## config.mk

```make
export PLATFORM = ihp-sg13g2
export DESIGN_NAME = dmem_port_arbiter
export DESIGN_NICKNAME = d
export VERILOG_FILES = /design/src/rtl/dmem_port_arbiter_pkg.sv /design/src/rtl/dmem_port_arbiter_rd_owner_pipe.sv /design/src/rtl/dmem_port_arbiter.sv
export SDC_FILE = /design/constraint.sdc
export NUM_CORES = 1
export LEC_CHECK = 0
export BUFFER_PORTS_ARGS = -buffer_cell sg13g2_buf_2
export CORE_ASPECT_RATIO = 0.6
export CORE_MARGIN = 20
export CORE_UTILIZATION = 30
export DETAILED_ROUTE_END_ITERATION = 7
export PLACE_DENSITY = 0.73
export RECOVER_POWER = 25
export SYNTH_ARGS = -nofsm -noshare
export SYNTH_HDL_FRONTEND = slang
export SYNTH_SLANG_ARGS = --single-unit
```

## constraint.sdc

```tcl
create_clock -name clk -period 0.8 [get_ports clk]
set_input_delay 0.04 -clock clk [delete_from_list [all_inputs] [get_ports clk]]
set_output_delay 0.04 -clock clk [all_outputs]
set_load 0.03 [all_outputs]
```

## src/rtl/dmem_port_arbiter_pkg.sv

```systemverilog
// dmem_port_arbiter_pkg: widths, BRAM read latency and read-owner encoding shared by the data-port arbiter
// Contents: ADDR_W/DATA_W word-address and data widths, RD_LATENCY BRAM read latency,
//           owner_e (0 = core, 1 = loader) and rd_tag_t (one owner-pipeline stage).
package dmem_port_arbiter_pkg;

    localparam int ADDR_W     = 17;
    localparam int DATA_W     = 32;
    localparam int RD_LATENCY = 2;

    typedef enum logic {
        OWNER_CORE = 1'b0,
        OWNER_LDR  = 1'b1
    } owner_e;

    typedef struct packed {
        logic   valid;
        owner_e owner;
    } rd_tag_t;

endpackage

```

## src/rtl/dmem_port_arbiter_rd_owner_pipe.sv

```systemverilog
// rd_owner_pipe: remembers who issued each granted BRAM read until its data comes back
// Ports: clk, rstn (sync, active-low) | push, push_owner: read granted this cycle and its owner
//        out_valid, out_owner: read data on bram_dout this cycle and who it belongs to
module rd_owner_pipe
    import dmem_port_arbiter_pkg::*;
(
    input  logic clk,
    input  logic rstn,
    input  logic push,
    input  logic push_owner,
    output logic out_valid,
    output logic out_owner
);

    rd_tag_t                  head;
    rd_tag_t [RD_LATENCY-1:0] stage;

    assign head = '{valid: push, owner: owner_e'(push_owner)};

    always_ff @(posedge clk) begin
        if (!rstn)
            stage <= '0;
        else
            stage <= {stage[RD_LATENCY-2:0], head};
    end

    assign out_valid = stage[RD_LATENCY-1].valid;
    assign out_owner = stage[RD_LATENCY-1].owner;

endmodule

```

## src/rtl/dmem_port_arbiter.sv

```systemverilog
// dmem_port_arbiter: shares one BRAM port between the core memory stage and the program loader
// Ports: clk, rstn (sync, active-low)
//        core_req/we/addr/wdata -> core_gnt, mem_stall, core_rvalid, core_rdata
//        ldr_req/we/addr/wdata  -> ldr_gnt, ldr_rvalid, ldr_rdata
//        bram_en/we/addr/din -> BRAM, bram_dout <- BRAM (2-cycle read latency)
// Core wins ties unless the loader has lost STARVE_LIMIT cycles in a row.
module dmem_port_arbiter
    import dmem_port_arbiter_pkg::*;
#(
    parameter int STARVE_LIMIT = 8
) (
    input  logic              clk,
    input  logic              rstn,
    input  logic              core_req,
    input  logic              core_we,
    input  logic [ADDR_W-1:0] core_addr,
    input  logic [DATA_W-1:0] core_wdata,
    output logic              core_gnt,
    output logic              mem_stall,
    output logic              core_rvalid,
    output logic [DATA_W-1:0] core_rdata,
    input  logic              ldr_req,
    input  logic              ldr_we,
    input  logic [ADDR_W-1:0] ldr_addr,
    input  logic [DATA_W-1:0] ldr_wdata,
    output logic              ldr_gnt,
    output logic              ldr_rvalid,
    output logic [DATA_W-1:0] ldr_rdata,
    output logic              bram_en,
    output logic              bram_we,
    output logic [ADDR_W-1:0] bram_addr,
    output logic [DATA_W-1:0] bram_din,
    input  logic [DATA_W-1:0] bram_dout
);

    localparam logic [3:0] LIMIT = 4'(STARVE_LIMIT);

    logic [3:0] starve_cnt;
    logic       rd_push;
    logic       rd_push_owner;
    logic       rd_valid;
    logic       rd_owner;

    // Grants are gated by rstn so nothing reaches the BRAM while in reset.
    always_comb begin
        core_gnt      = rstn && core_req && !(ldr_req && starve_cnt == LIMIT);
        ldr_gnt       = rstn && ldr_req && !core_gnt;
        mem_stall     = core_req && !core_gnt;
        bram_en       = core_gnt || ldr_gnt;
        bram_we       = core_gnt ? core_we : ldr_gnt && ldr_we;
        bram_addr     = core_gnt ? core_addr : ldr_gnt ? ldr_addr : '0;
        bram_din      = core_gnt ? core_wdata : ldr_gnt ? ldr_wdata : '0;
        rd_push       = bram_en && !bram_we;
        rd_push_owner = ldr_gnt ? OWNER_LDR : OWNER_CORE;
    end

    always_ff @(posedge clk) begin
        if (!rstn || !ldr_req || ldr_gnt)
            starve_cnt <= '0;
        else if (starve_cnt != LIMIT)
            starve_cnt <= starve_cnt + 4'd1;
    end

    rd_owner_pipe u_rd_owner_pipe (
        .clk        (clk),
        .rstn       (rstn),
        .push       (rd_push),
        .push_owner (rd_push_owner),
        .out_valid  (rd_valid),
        .out_owner  (rd_owner)
    );

    // Read data is returned unqualified; rvalid alone marks it, and is dropped while in reset.
    assign core_rvalid = rstn && rd_valid && rd_owner == logic'(OWNER_CORE);
    assign ldr_rvalid  = rstn && rd_valid && rd_owner == logic'(OWNER_LDR);
    assign core_rdata  = bram_dout;
    assign ldr_rdata   = bram_dout;

endmodule

```

==> results of run 1 <==
power by group through the flow:
stage	registers, mW	clock network (mW)	logic [mW]
finish	0.556	0.255	1.09
detailed placement	0.562	0	0.844
global placement	0.561	0	0.831
floorplan	0.562	0	0.720
CTS	0.556	0.256	1.04
global route	0.557	0.277	1.15
critical path: cells and delay by family (launching register included):
family,cells,cell delay [ns]
buffers and inverters,4,0.41
AO/OA/AOI/OAI,2,0.24
AND/OR/NAND/NOR,2,0.20
flip-flops,1,0.19
flip-flops by register name, indices dropped and copies added, names as in the netlist:
signal                     count
starve_cnt                     4
u_rd_owner_pipe.out_owner      1
u_rd_owner_pipe.out_valid      1
u_rd_owner_pipe.stage          2
cell usage after synthesis, types with 3 or more instances:
master / count
and3_1: 4
a21oi_1: 53
nand3_1: 101
buf_8: 10
nor2_1: 7
inv_1: 5
dfrbpq_1: 8
buf_16: 5
buf_1: 64
dlygate4sd2_1: 4
nor3_1: 3
buf_4: 9
logic make-up after synthesis:
kind of cell	after synthesis	share of synthesized area [%]
simple gates	123	34.8
buf+inv	100	36.2
compound gates	56	15.8
flops	8	12.1
xor+xnor	2	0.897
other cells	1	0.224
per-layer routing:
metal	global-route usage [%]	vias up
Metal1	-	1252
Metal2	18.0	1171
Metal3	14.6	67
Metal4	0.0450	2
Metal5	0	-
path summary, 6_finish.rpt:
path	endpoint	slack, ns	depth (start not counted)
hold reg to reg	u_rd_owner_pipe.out_owner$_SDFF_PN0_	0.27	1
setup reg to reg	u_rd_owner_pipe.stage[1]$_SDFF_PN0_	-0.20	7
setup / recovery	bram_din[23]	-0.44	8
hold / removal	ldr_rdata[4]	0.08	0
layout make-up:
cell class / count / area [um2] / area share [%]
timing repair buffer: 237 / 3200 / 56.3
multi-input combinational: 181 / 1940 / 34.1
sequential: 8 / 397 / 6.99
tie: 8 / 58.1 / 1.02
clock buffer: 4 / 50.8 / 0.893
inverter: 6 / 39.9 / 0.702
through the flow:
step	cell area, um2	instances	TNS (ns)	setup slack [ns]
2_1_floorplan	3570	297	-5.90	-0.124
3_3_place_gp	4720	434	-10.15	-0.244
3_5_place_dp	4720	434	-11.02	-0.253
4_1_cts	5510	440	-20.22	-0.418
5_1_grt	5690	444	-24.71	-0.503
6_report	5690	444	-21.28	-0.436
timing repair:
item                                    4_1_cts  5_1_grt
hold buffers                                  0        0
endpoints found under the setup margin       55       55
setup buffers                                 2        4
gates resized for setup                     103       12
pin swaps                                    22       28
==> impl_metrics.csv, run 1 <==
group,metric,value,unit
synth,synth_area_leaders,"nand3_1 (28%), a21oi_1 (15%), buf_1 (14%)",
pwr,ir_worst_vdd,4.67,mV
synth,post-synth-top-area-cell,"nand3_1",
detailed_routing,top_layer,"Metal5",
global_route,grt_start_max_net_pins,9,
pwr,p_per_area,335,nW/um2
synth,syn_area_per_cell,11.2,um2
floorplan,tap_cells,0,
detailed_routing,drtAntennaViolNets,0,
global_route,track_usage,8.06,%
detailed_routing,drt_iter0_markers,132,
pwr,power_frac_comb,57.4,%
place,hpwl,10800,um
worst_setup_path,slowest_delay,0.19,ns
layout,final_cell_mix,"buf_2 (120), nand3_1 (101), buf_8 (58)",
synth,synth_top_area_share,28.3,%
cts,cts_root_buffer,"buf_4",
worst_setup_path,startpoint,"starve_cnt[1]$_SDFFE_PP0P_",
cts,cts.sinks,8,
worst_setup_path,crit_slowest_cell,"dfrbpq_2",
worst_setup_path,end_kind,"primary output",
floorplan,initial_core_util,32.1,%
floorplan,die_area,21000,um2
pwr,pwr-share-seq,29.2,%
layout,final_util,56.4,%
flow_run,maxCapViolCount,0,
worst_setup_path,critical_path.most_common_cell,"buf_8",
floorplan,std_cell_rows,20,
pwr,intPower,1.29,mW
pwr,switching_share,32.1,%
pwr,p_total,1.91,mW
pwr,power_switching,612,uW
sta,fmax,809,MHz
sta,worst_pin_slew,0.249,ns
worst_setup_path,critical_path_class,"reg -> out",
floorplan,core-area,10100,um2
pwr,p_leak,346,nW
cts,max-clock-path-buffers,2,
sta,setup-violations-final,55,
layout,fin_nets,581,
cts,h-tree-depth,1,
detailed_routing,route.metal4.wl,289,um
detailed_routing,wirelength,13300,um
detailed_routing,wire_per_inst,29.9,um
floorplan,die_h,120,um
cts,insertion_delay,0.17,ns
detailed_routing,drt-pass1-iter-count,4,
layout,diodes,0,
status,violations,"setup timing",
sta,fin_crit,1.24,ns
floorplan,die_w,174,um
detailed_routing,vias,2492,
sta,finalMaxSlewViolations,0,
worst_setup_path,crit_path_start_kind,"register",
global_route,antenna_found_initial,0,
layout,fillers,563,
worst_hold_path,hold_path_class,"in -> out",
sta,drv_fanout,0,
pwr,p_clk_share,13.4,%
place,portBuffers,159,
worst_setup_path,crit_chain,"or2_1 -> o21ai_1 -> buf_8 -> buf_1 -> buf_8 -> nand3_1 -> a21oi_2 -> buf_8",
global_route,grt_overflow,0,
layout,mostFrequentLayoutCell,"buf_2",
worst_setup_path,required,0.76,ns
status,outcome,"finished, violations left",
global_route,grt_pass1_wl,19100,um
synth,synth_area,3240,um2
cts,clkTransAtPathRegs,0.04,ns
sta,setup_ws,-0.436,ns
synth,ys_types,25,
sta,finalCritPeriodShare,154,%
synth,syn-instance-count,290,
detailed_routing,via_per_inst,5.61,
cts,cts_tree,"built",
sta,whs,0.0800,ns
synth,ys.flop_type,"dfrbpq_1",
synth,ys_seq_area_share,12.1,%
sta,finalClockSkew,0.00324,ns
sta,hold_violations,0,
worst_setup_path,critPathArrivalTime,1.20,ns
synth,synth_seq_cells,8,
detailed_routing,drc,0,
sta,slew_headroom,90.1,%
place,gp_routability_congestion,0.649,
worst_hold_path,holdCritStartpoint,"bram_dout[4]",
detailed_routing,wl_metal3,6660,um
cts,cts_buffers,3,
worst_setup_path,cp_max_fo,7,
synth,yosys_warnings,1,
detailed_routing,drt-metal2-wl,6340,um
layout,drive_gt1_share,59.0,%
floorplan,pin_count,256,
sta,rsz0062_at_grt,"yes",
worst_setup_path,r2r_start,"starve_cnt[1]$_SDFFE_PP0P_",
layout,area_growth,75.8,%
global_route,grt_pass1_vias,2637,
No activity file was read; power rests on OpenSTA's default activity.
==> run 2, diff against run 1 <==
--- a/config.mk
+++ b/config.mk
@@ -5,12 +5,13 @@
 export SDC_FILE = /design/constraint.sdc
 export NUM_CORES = 1
 export LEC_CHECK = 0
+export ABC_AREA = 1
 export BUFFER_PORTS_ARGS = -buffer_cell sg13g2_buf_2
 export CORE_ASPECT_RATIO = 0.6
 export CORE_MARGIN = 20
-export CORE_UTILIZATION = 30
+export CORE_UTILIZATION = 29
 export DETAILED_ROUTE_END_ITERATION = 7
-export PLACE_DENSITY = 0.73
+export PLACE_DENSITY = 0.8
 export RECOVER_POWER = 25
 export SYNTH_ARGS = -nofsm -noshare
 export SYNTH_HDL_FRONTEND = slang
==> impl_metrics.csv, run 2 <==
group,metric,value,unit
worst_hold_path,hold_path_class,"in -> out",
layout,final_cell_mix,"buf_2 (156), inv_1 (59), o21ai_1 (49)",
detailed_routing,route.metal4.wl,158,um
synth,syn_area_per_cell,9.32,um2
worst_setup_path,critical_path_class,"reg -> out",
detailed_routing,via_per_inst,4.52,
worst_setup_path,r2r_end,"u_rd_owner_pipe.stage[1]$_SDFF_PN0_",
synth,synth_top_area_share,18.5,%
floorplan,die_area,17900,um2
worst_setup_path,critical_path.most_common_cell,"nand2_2",
detailed_routing,drt_iter0_markers,80,
pwr,intPower,1.06,mW
cts,max-clock-path-buffers,2,
global_route,antenna_found_initial,0,
sta,fin_crit,1.18,ns
place,gp_routability_congestion,0.635,
sta,drv_fanout,0,
pwr,p_clk_share,15.8,%
place,portBuffers,159,
synth,synthTopCellsByCount,"buf_1 (64), inv_1 (59), nand2_1 (56)",
sta,finalCritPeriodShare,148,%
sta,fmax,845,MHz
synth,synth_most_common_cell,"buf_1",
synth,ys.flop_type,"dfrbpq_1",
sta,worst_pin_slew,0.117,ns
sta,finalClockSkew,0.00133,ns
cts,cts_tree,"built",
worst_setup_path,required,0.76,ns
floorplan,die_h,112,um
synth,synth_area,2510,um2
synth,post-synth-top-area-cell,"buf_1",
sta,slew_headroom,95.3,%
layout,layout.cells.non_filler,406,
place,dpl.cell_count,393,
cts,cts_hold_buf,0,
floorplan,core-area,8130,um2
worst_setup_path,end_kind,"primary output",
detailed_routing,wirelength,9590,um
sta,setup-violations-final,60,
layout,fin_nets,543,
worst_setup_path,crit_path_start_kind,"register",
status,violations,"setup timing",
synth,synth_seq_cells,8,
sta,rsz0062_at_grt,"yes",
cts,cts.sinks,8,
layout,drive_gt1_share,52.7,%
flow_run,maxCapViolCount,0,
cts,h-tree-depth,1,
synth,syn-instance-count,269,
pwr,p_leak,276,nW
floorplan,die_w,160,um
synth,ys_seq_area_share,15.6,%
global_route,grt_start_max_net_pins,9,
layout,largest_register_ffs,4,
worst_setup_path,rr_worst_depth,10,
layout,fillers,566,
global_route,track_usage,6.72,%
worst_setup_path,startpoint,"starve_cnt[3]$_SDFFE_PP0P_",
sta,whs,0.0800,ns
detailed_routing,drt-metal2-wl,4640,um
layout,stdcell_area,4050,um2
floorplan,initial_core_util,30.8,%
sta,setup_tns,-19.54,ns
pwr,p_total,1.54,mW
sta,setup_ws,-0.383,ns
detailed_routing,wl_metal3,4800,um
pwr,p_per_area,380,nW/um2
layout,mostFrequentLayoutCell,"buf_2",
sta,finalMaxSlewViolations,0,
layout,diodes,0,
worst_setup_path,crit_chain,"inv_4 -> nor2_2 -> nand3_1 -> nand2_2 -> nand2_2 -> buf_4 -> buf_8 -> o21ai_1 -> buf_2",
status,outcome,"finished, violations left",
worst_setup_path,r2r_slack,-0.20,ns
worst_setup_path,crit_slowest_cell,"dfrbpq_2",
detailed_routing,wire_per_inst,23.6,um
pwr,pwr-share-seq,36.3,%
pwr,power_frac_comb,47.9,%
worst_setup_path,slowest_delay,0.19,ns
worst_setup_path,critPathArrivalTime,1.14,ns
worst_setup_path,critPathCapture,"bram_din[23]",
sta,hold_violations,0,
global_route,grt_pass1_wl,13500,um
layout,reg_top3,"starve_cnt x4, u_rd_owner_pipe.stage x2",
global_route,grt_overflow,0,
worst_setup_path,cp_max_fo,8,
synth,yosys_warnings,1,
worst_setup_path,r2r_start,"starve_cnt[3]$_SDFFE_PP0P_",
floorplan,pin_count,256,
place,hpwl,8480,um
detailed_routing,drt-pass1-iter-count,4,
floorplan,std_cell_rows,18,
detailed_routing,drc,0,
floorplan,tap_cells,0,
place,dpl_cell_area,3650,um2
worst_hold_path,hold_depth,0,
detailed_routing,vias,1834,
pwr,power_switching,480,uW
detailed_routing,drtAntennaViolNets,0,
pwr,ir_worst_vdd,8.41,mV
synth,ys_types,20,
layout,area_growth,61.4,%
layout,largest_register,"starve_cnt",
cts,insertion_delay,0.16,ns
cts,cts_buffers,3,
cts,cts_root_buffer,"buf_4",
cts,clkTransAtPathRegs,0.03,ns
pwr,switching_share,31.2,%
global_route,grt_pass1_vias,1819,
synth,synth_area_leaders,"buf_1 (19%), o21ai_1 (18%), nand2_1 (16%)",
[run 2: critical path: cells and delay by family, from the launching register on]
kind / cells / cell delay [ns]
AOI/OAI and AO/OA: 1 / 0.10
buffers and inverters: 4 / 0.38
DFF: 1 / 0.19
and+or+nand+nor: 4 / 0.32
[run 2: repair_timing]
item | 4_1_cts | 5_1_grt
setup buffers | 18 | 5
setup endpoints to repair | 58 | 60
pin swaps | 3 | 2
gates resized for setup | 36 | 13
[run 2: area by class of cell]
| cell class | count | area, um2 | area share [%] |
|---|---|---|---|
| timing repair buffer | 202 | 2070 | 51.1 |
| multi-input combinational | 124 | 1140 | 28.2 |
| sequential | 8 | 397 | 9.82 |
| tie | 8 | 58.1 | 1.43 |
| clock buffer | 4 | 50.8 | 1.26 |
| inverter | 60 | 332 | 8.20 |
[run 2: per-stage QoR]
stage,utilization [%],worst slack (ns)
after floorplan,-,-0.145
after global placement,44.9,-0.179
after detailed placement,44.9,-0.223
after CTS,48.7,-0.364
after global routing,49.8,-0.464
final,49.8,-0.383
[run 2: how the worst min path moves through the flow]
stage                                                 endpoint     startpoint  slack, ns
final                                             ldr_rdata[6]   bram_dout[6]       0.08
after global routing                            core_rdata[23]  bram_dout[23]       0.08
after CTS                                       core_rdata[24]  bram_dout[24]       0.08
after detailed placement                        core_rdata[24]  bram_dout[24]       0.08
after global placement                          core_rdata[24]  bram_dout[24]       0.08
after floorplan           u_rd_owner_pipe.out_owner$_SDFF_PN0_           rstn       0.12
[run 2: metal layers]
metal | vias up | global-route usage, % | share of wire, %
Metal4 | 0 | 0.156 | 1.6
Metal3 | 33 | 12.3 | 50
Metal5 | - | 0 | 0
Metal1 | 1011 | - | -
Metal2 | 790 | 14.7 | 48
[run 2: logic make-up (layout without fill, tap and decap cells)]
group,Yosys count,after routing,share of synthesized area [%]
buffers and inverters,136,266,42.7
and+or+nand+nor,73,73,22.7
AOI/OAI and AO/OA,50,50,18.1
DFF,8,8,15.6
other,1,8,0.289
xor gates and xnor gates,1,1,0.579
[run 2: power by group through the flow]
stage               logic [mW]  registers, mW  clock network (mW)
floorplan                0.562          0.563                   0
global placement         0.653          0.563                   0
detailed placement       0.664          0.564                   0
CTS                      0.721          0.558               0.248
global route             0.788          0.559               0.268
finish                   0.737          0.558               0.242
==> run 3, diff against run 2 <==
--- a/config.mk
+++ b/config.mk
@@ -7,7 +7,7 @@
 export LEC_CHECK = 0
 export ABC_AREA = 1
 export BUFFER_PORTS_ARGS = -buffer_cell sg13g2_buf_2
-export CORE_ASPECT_RATIO = 0.6
+export CORE_ASPECT_RATIO = 0.75
 export CORE_MARGIN = 20
 export CORE_UTILIZATION = 29
 export DETAILED_ROUTE_END_ITERATION = 7
==> impl_metrics.csv, run 3 (same netlist as run 2, synthesis figures left out) <==
group,metric,value,unit
sta,drv_fanout,0,
worst_setup_path,crit_slowest_cell,"dfrbpq_2",
layout,area_growth,66.0,%
detailed_routing,wirelength,9480,um
cts,cts_buffers,3,
cts,insertion_delay,0.16,ns
worst_setup_path,r2r_start,"starve_cnt[3]$_SDFFE_PP0P_",
worst_setup_path,slowest_delay,0.19,ns
global_route,antenna_found_initial,0,
sta,finalCritPeriodShare,148,%
sta,fin_crit,1.18,ns
worst_setup_path,crit_path_start_kind,"register",
pwr,p_clk_share,14.5,%
global_route,grt_overflow,0,
pwr,p_leak,277,nW
floorplan,die_h,121,um
layout,largest_register_ffs,4,
global_route,grt_start_max_net_pins,9,
global_route,grt_pass1_wl,13000,um
sta,setup_ws,-0.385,ns
place,portBuffers,159,
status,violations,"setup timing",
detailed_routing,drt-metal2-wl,5100,um
worst_setup_path,critPathArrivalTime,1.14,ns
worst_hold_path,holdPathEnd,"core_rdata[29]",
layout,final_util,51.4,%
sta,worst_pin_slew,0.121,ns
sta,fmax,844,MHz
detailed_routing,wire_per_inst,23.4,um
worst_hold_path,hold_path_class,"in -> out",
global_route,grt_pass1_vias,1913,
cts,h-tree-depth,1,
cts,cts.sinks,8,
layout,fin_nets,543,
status,outcome,"finished, violations left",
pwr,power_frac_comb,49.4,%
detailed_routing,route.metal4.wl,44,um
cts,cts_root_buffer,"buf_4",
sta,slew_headroom,95.2,%
layout,largest_register,"starve_cnt",
detailed_routing,wl_metal3,4330,um
floorplan,std_cell_rows,20,
pwr,p_total,1.55,mW
worst_setup_path,r2r_end,"starve_cnt[0]$_SDFFE_PP0P_",
worst_setup_path,r2r_slack,-0.25,ns
pwr,ir_worst_vdd,4.72,mV
floorplan,tap_cells,0,
detailed_routing,drt-pass1-iter-count,4,
pwr,intPower,1.07,mW
layout,mostFrequentLayoutCell,"buf_2",
cts,clkTransAtPathRegs,0.04,ns
worst_hold_path,hold_depth,0,
floorplan,core-area,8090,um2
worst_setup_path,crit_chain,"inv_4 -> nor2_2 -> nand3_1 -> nand2_2 -> nand2_2 -> buf_8 -> buf_4 -> o21ai_1 -> buf_2",
place,gp_routability_congestion,0.630,
worst_setup_path,end_kind,"primary output",
detailed_routing,top_layer,"Metal4",
global_route,track_usage,6.55,%
floorplan,initial_core_util,31.0,%
place,hpwl,8380,um
detailed_routing,via_per_inst,4.40,
sta,finalMaxSlewViolations,0,
layout,reg_top3,"starve_cnt x4, u_rd_owner_pipe.stage x2",
layout,diodes,0,
worst_setup_path,required,0.76,ns
floorplan,die_w,147,um
sta,rsz0062_at_grt,"yes",
flow_run,maxCapViolCount,0,
sta,finalClockSkew,0.00269,ns
worst_setup_path,critical_path_class,"reg -> out",
floorplan,pin_count,256,
cts,max-clock-path-buffers,2,
layout,final_cell_mix,"buf_2 (157), inv_1 (58), o21ai_1 (49)",
detailed_routing,vias,1783,
sta,setup_tns,-18.79,ns
pwr,power_switching,477,uW
floorplan,die_area,17800,um2
sta,hold_violations,0,
detailed_routing,drc,0,
pwr,switching_share,30.9,%
sta,setup-violations-final,58,
worst_setup_path,cp_max_fo,8,
pwr,pwr-share-seq,36.1,%
cts,cts_tree,"built",
detailed_routing,drt_iter0_markers,75,
detailed_routing,drtAntennaViolNets,0,
worst_hold_path,holdCritStartpoint,"bram_dout[29]",
worst_setup_path,rr_worst_depth,11,
worst_setup_path,critical_path.most_common_cell,"nand2_2",
pwr,p_per_area,371,nW/um2
layout,drive_gt1_share,53.3,%
run 3: changes by cell type in the layout (fill, tap and decap cells not counted), sizes merged:
cell / previous run / this run
buf: 206 / 205
run 3: final cells by class:
type                            count  area (um2)
Fill cell                         524        3930
Timing Repair Buffer              202        2200
Multi-Input combinational cell    124        1130
Sequential cell                     8         396
Inverter                           60         334
Tie cell                            8        58.1
Clock buffer                        3        43.5
run 3: worst max-delay path, delay by kind of cell, from the launching register on:
family,cells,cell delay [ns]
simple gates,4,0.31
compound gates,1,0.10
buf+inv,4,0.37
flops,1,0.19
run 3: how the worst max path moves through the flow:
stage          slack (ns)                       start                         end
6_report            -0.38  starve_cnt[3]$_SDFFE_PP0P_                bram_din[25]
2_1_floorplan       -0.15  starve_cnt[3]$_SDFFE_PP0P_                bram_addr[0]
3_3_place_gp        -0.20  starve_cnt[3]$_SDFFE_PP0P_                 bram_din[5]
5_1_grt             -0.49  starve_cnt[3]$_SDFFE_PP0P_                 bram_din[5]
4_1_cts             -0.40  starve_cnt[3]$_SDFFE_PP0P_                bram_din[15]
3_5_place_dp        -0.37  starve_cnt[3]$_SDFFE_PP0P_  starve_cnt[0]$_SDFFE_PP0P_
run 3: metrics by stage:
stage | setup slack, ns | area (um2) | hold slack (ns) | instances
5_1_grt | -0.487 | 4160 | 0.0803 | 405
4_1_cts | -0.402 | 3780 | 0.0802 | 402
3_3_place_gp | -0.197 | 3680 | 0.0802 | 397
6_report | -0.385 | 4160 | 0.0800 | 405
2_1_floorplan | -0.145 | 2570 | 0.119 | 276
3_5_place_dp | -0.368 | 3690 | 0.0802 | 398
run 3: repair_timing:
item,4_1_cts,5_1_grt
setup buffers,1,4
pin swaps,0,5
endpoints found under the setup margin,58,60
hold buffers,0,0
cloned,0,0
resized for setup,9,43
run 3: per-layer routing:
metal / GRT usage, % / vias to the layer above
Metal3: 11.2 / 14
Metal5: 0 / -
Metal2: 15.5 / 760
Metal1: - / 1009
Metal4: 0.0269 / 0
run 3: power by group through the flow:
stage                     Sequential, mW  Clock [mW]  Combinational (mW)
after floorplan                    0.563           0               0.562
after global placement             0.563           0               0.655
after detailed placement           0.564           0               0.667
after CTS                          0.558       0.229               0.681
after global routing               0.559       0.249               0.818
final                              0.558       0.225               0.763
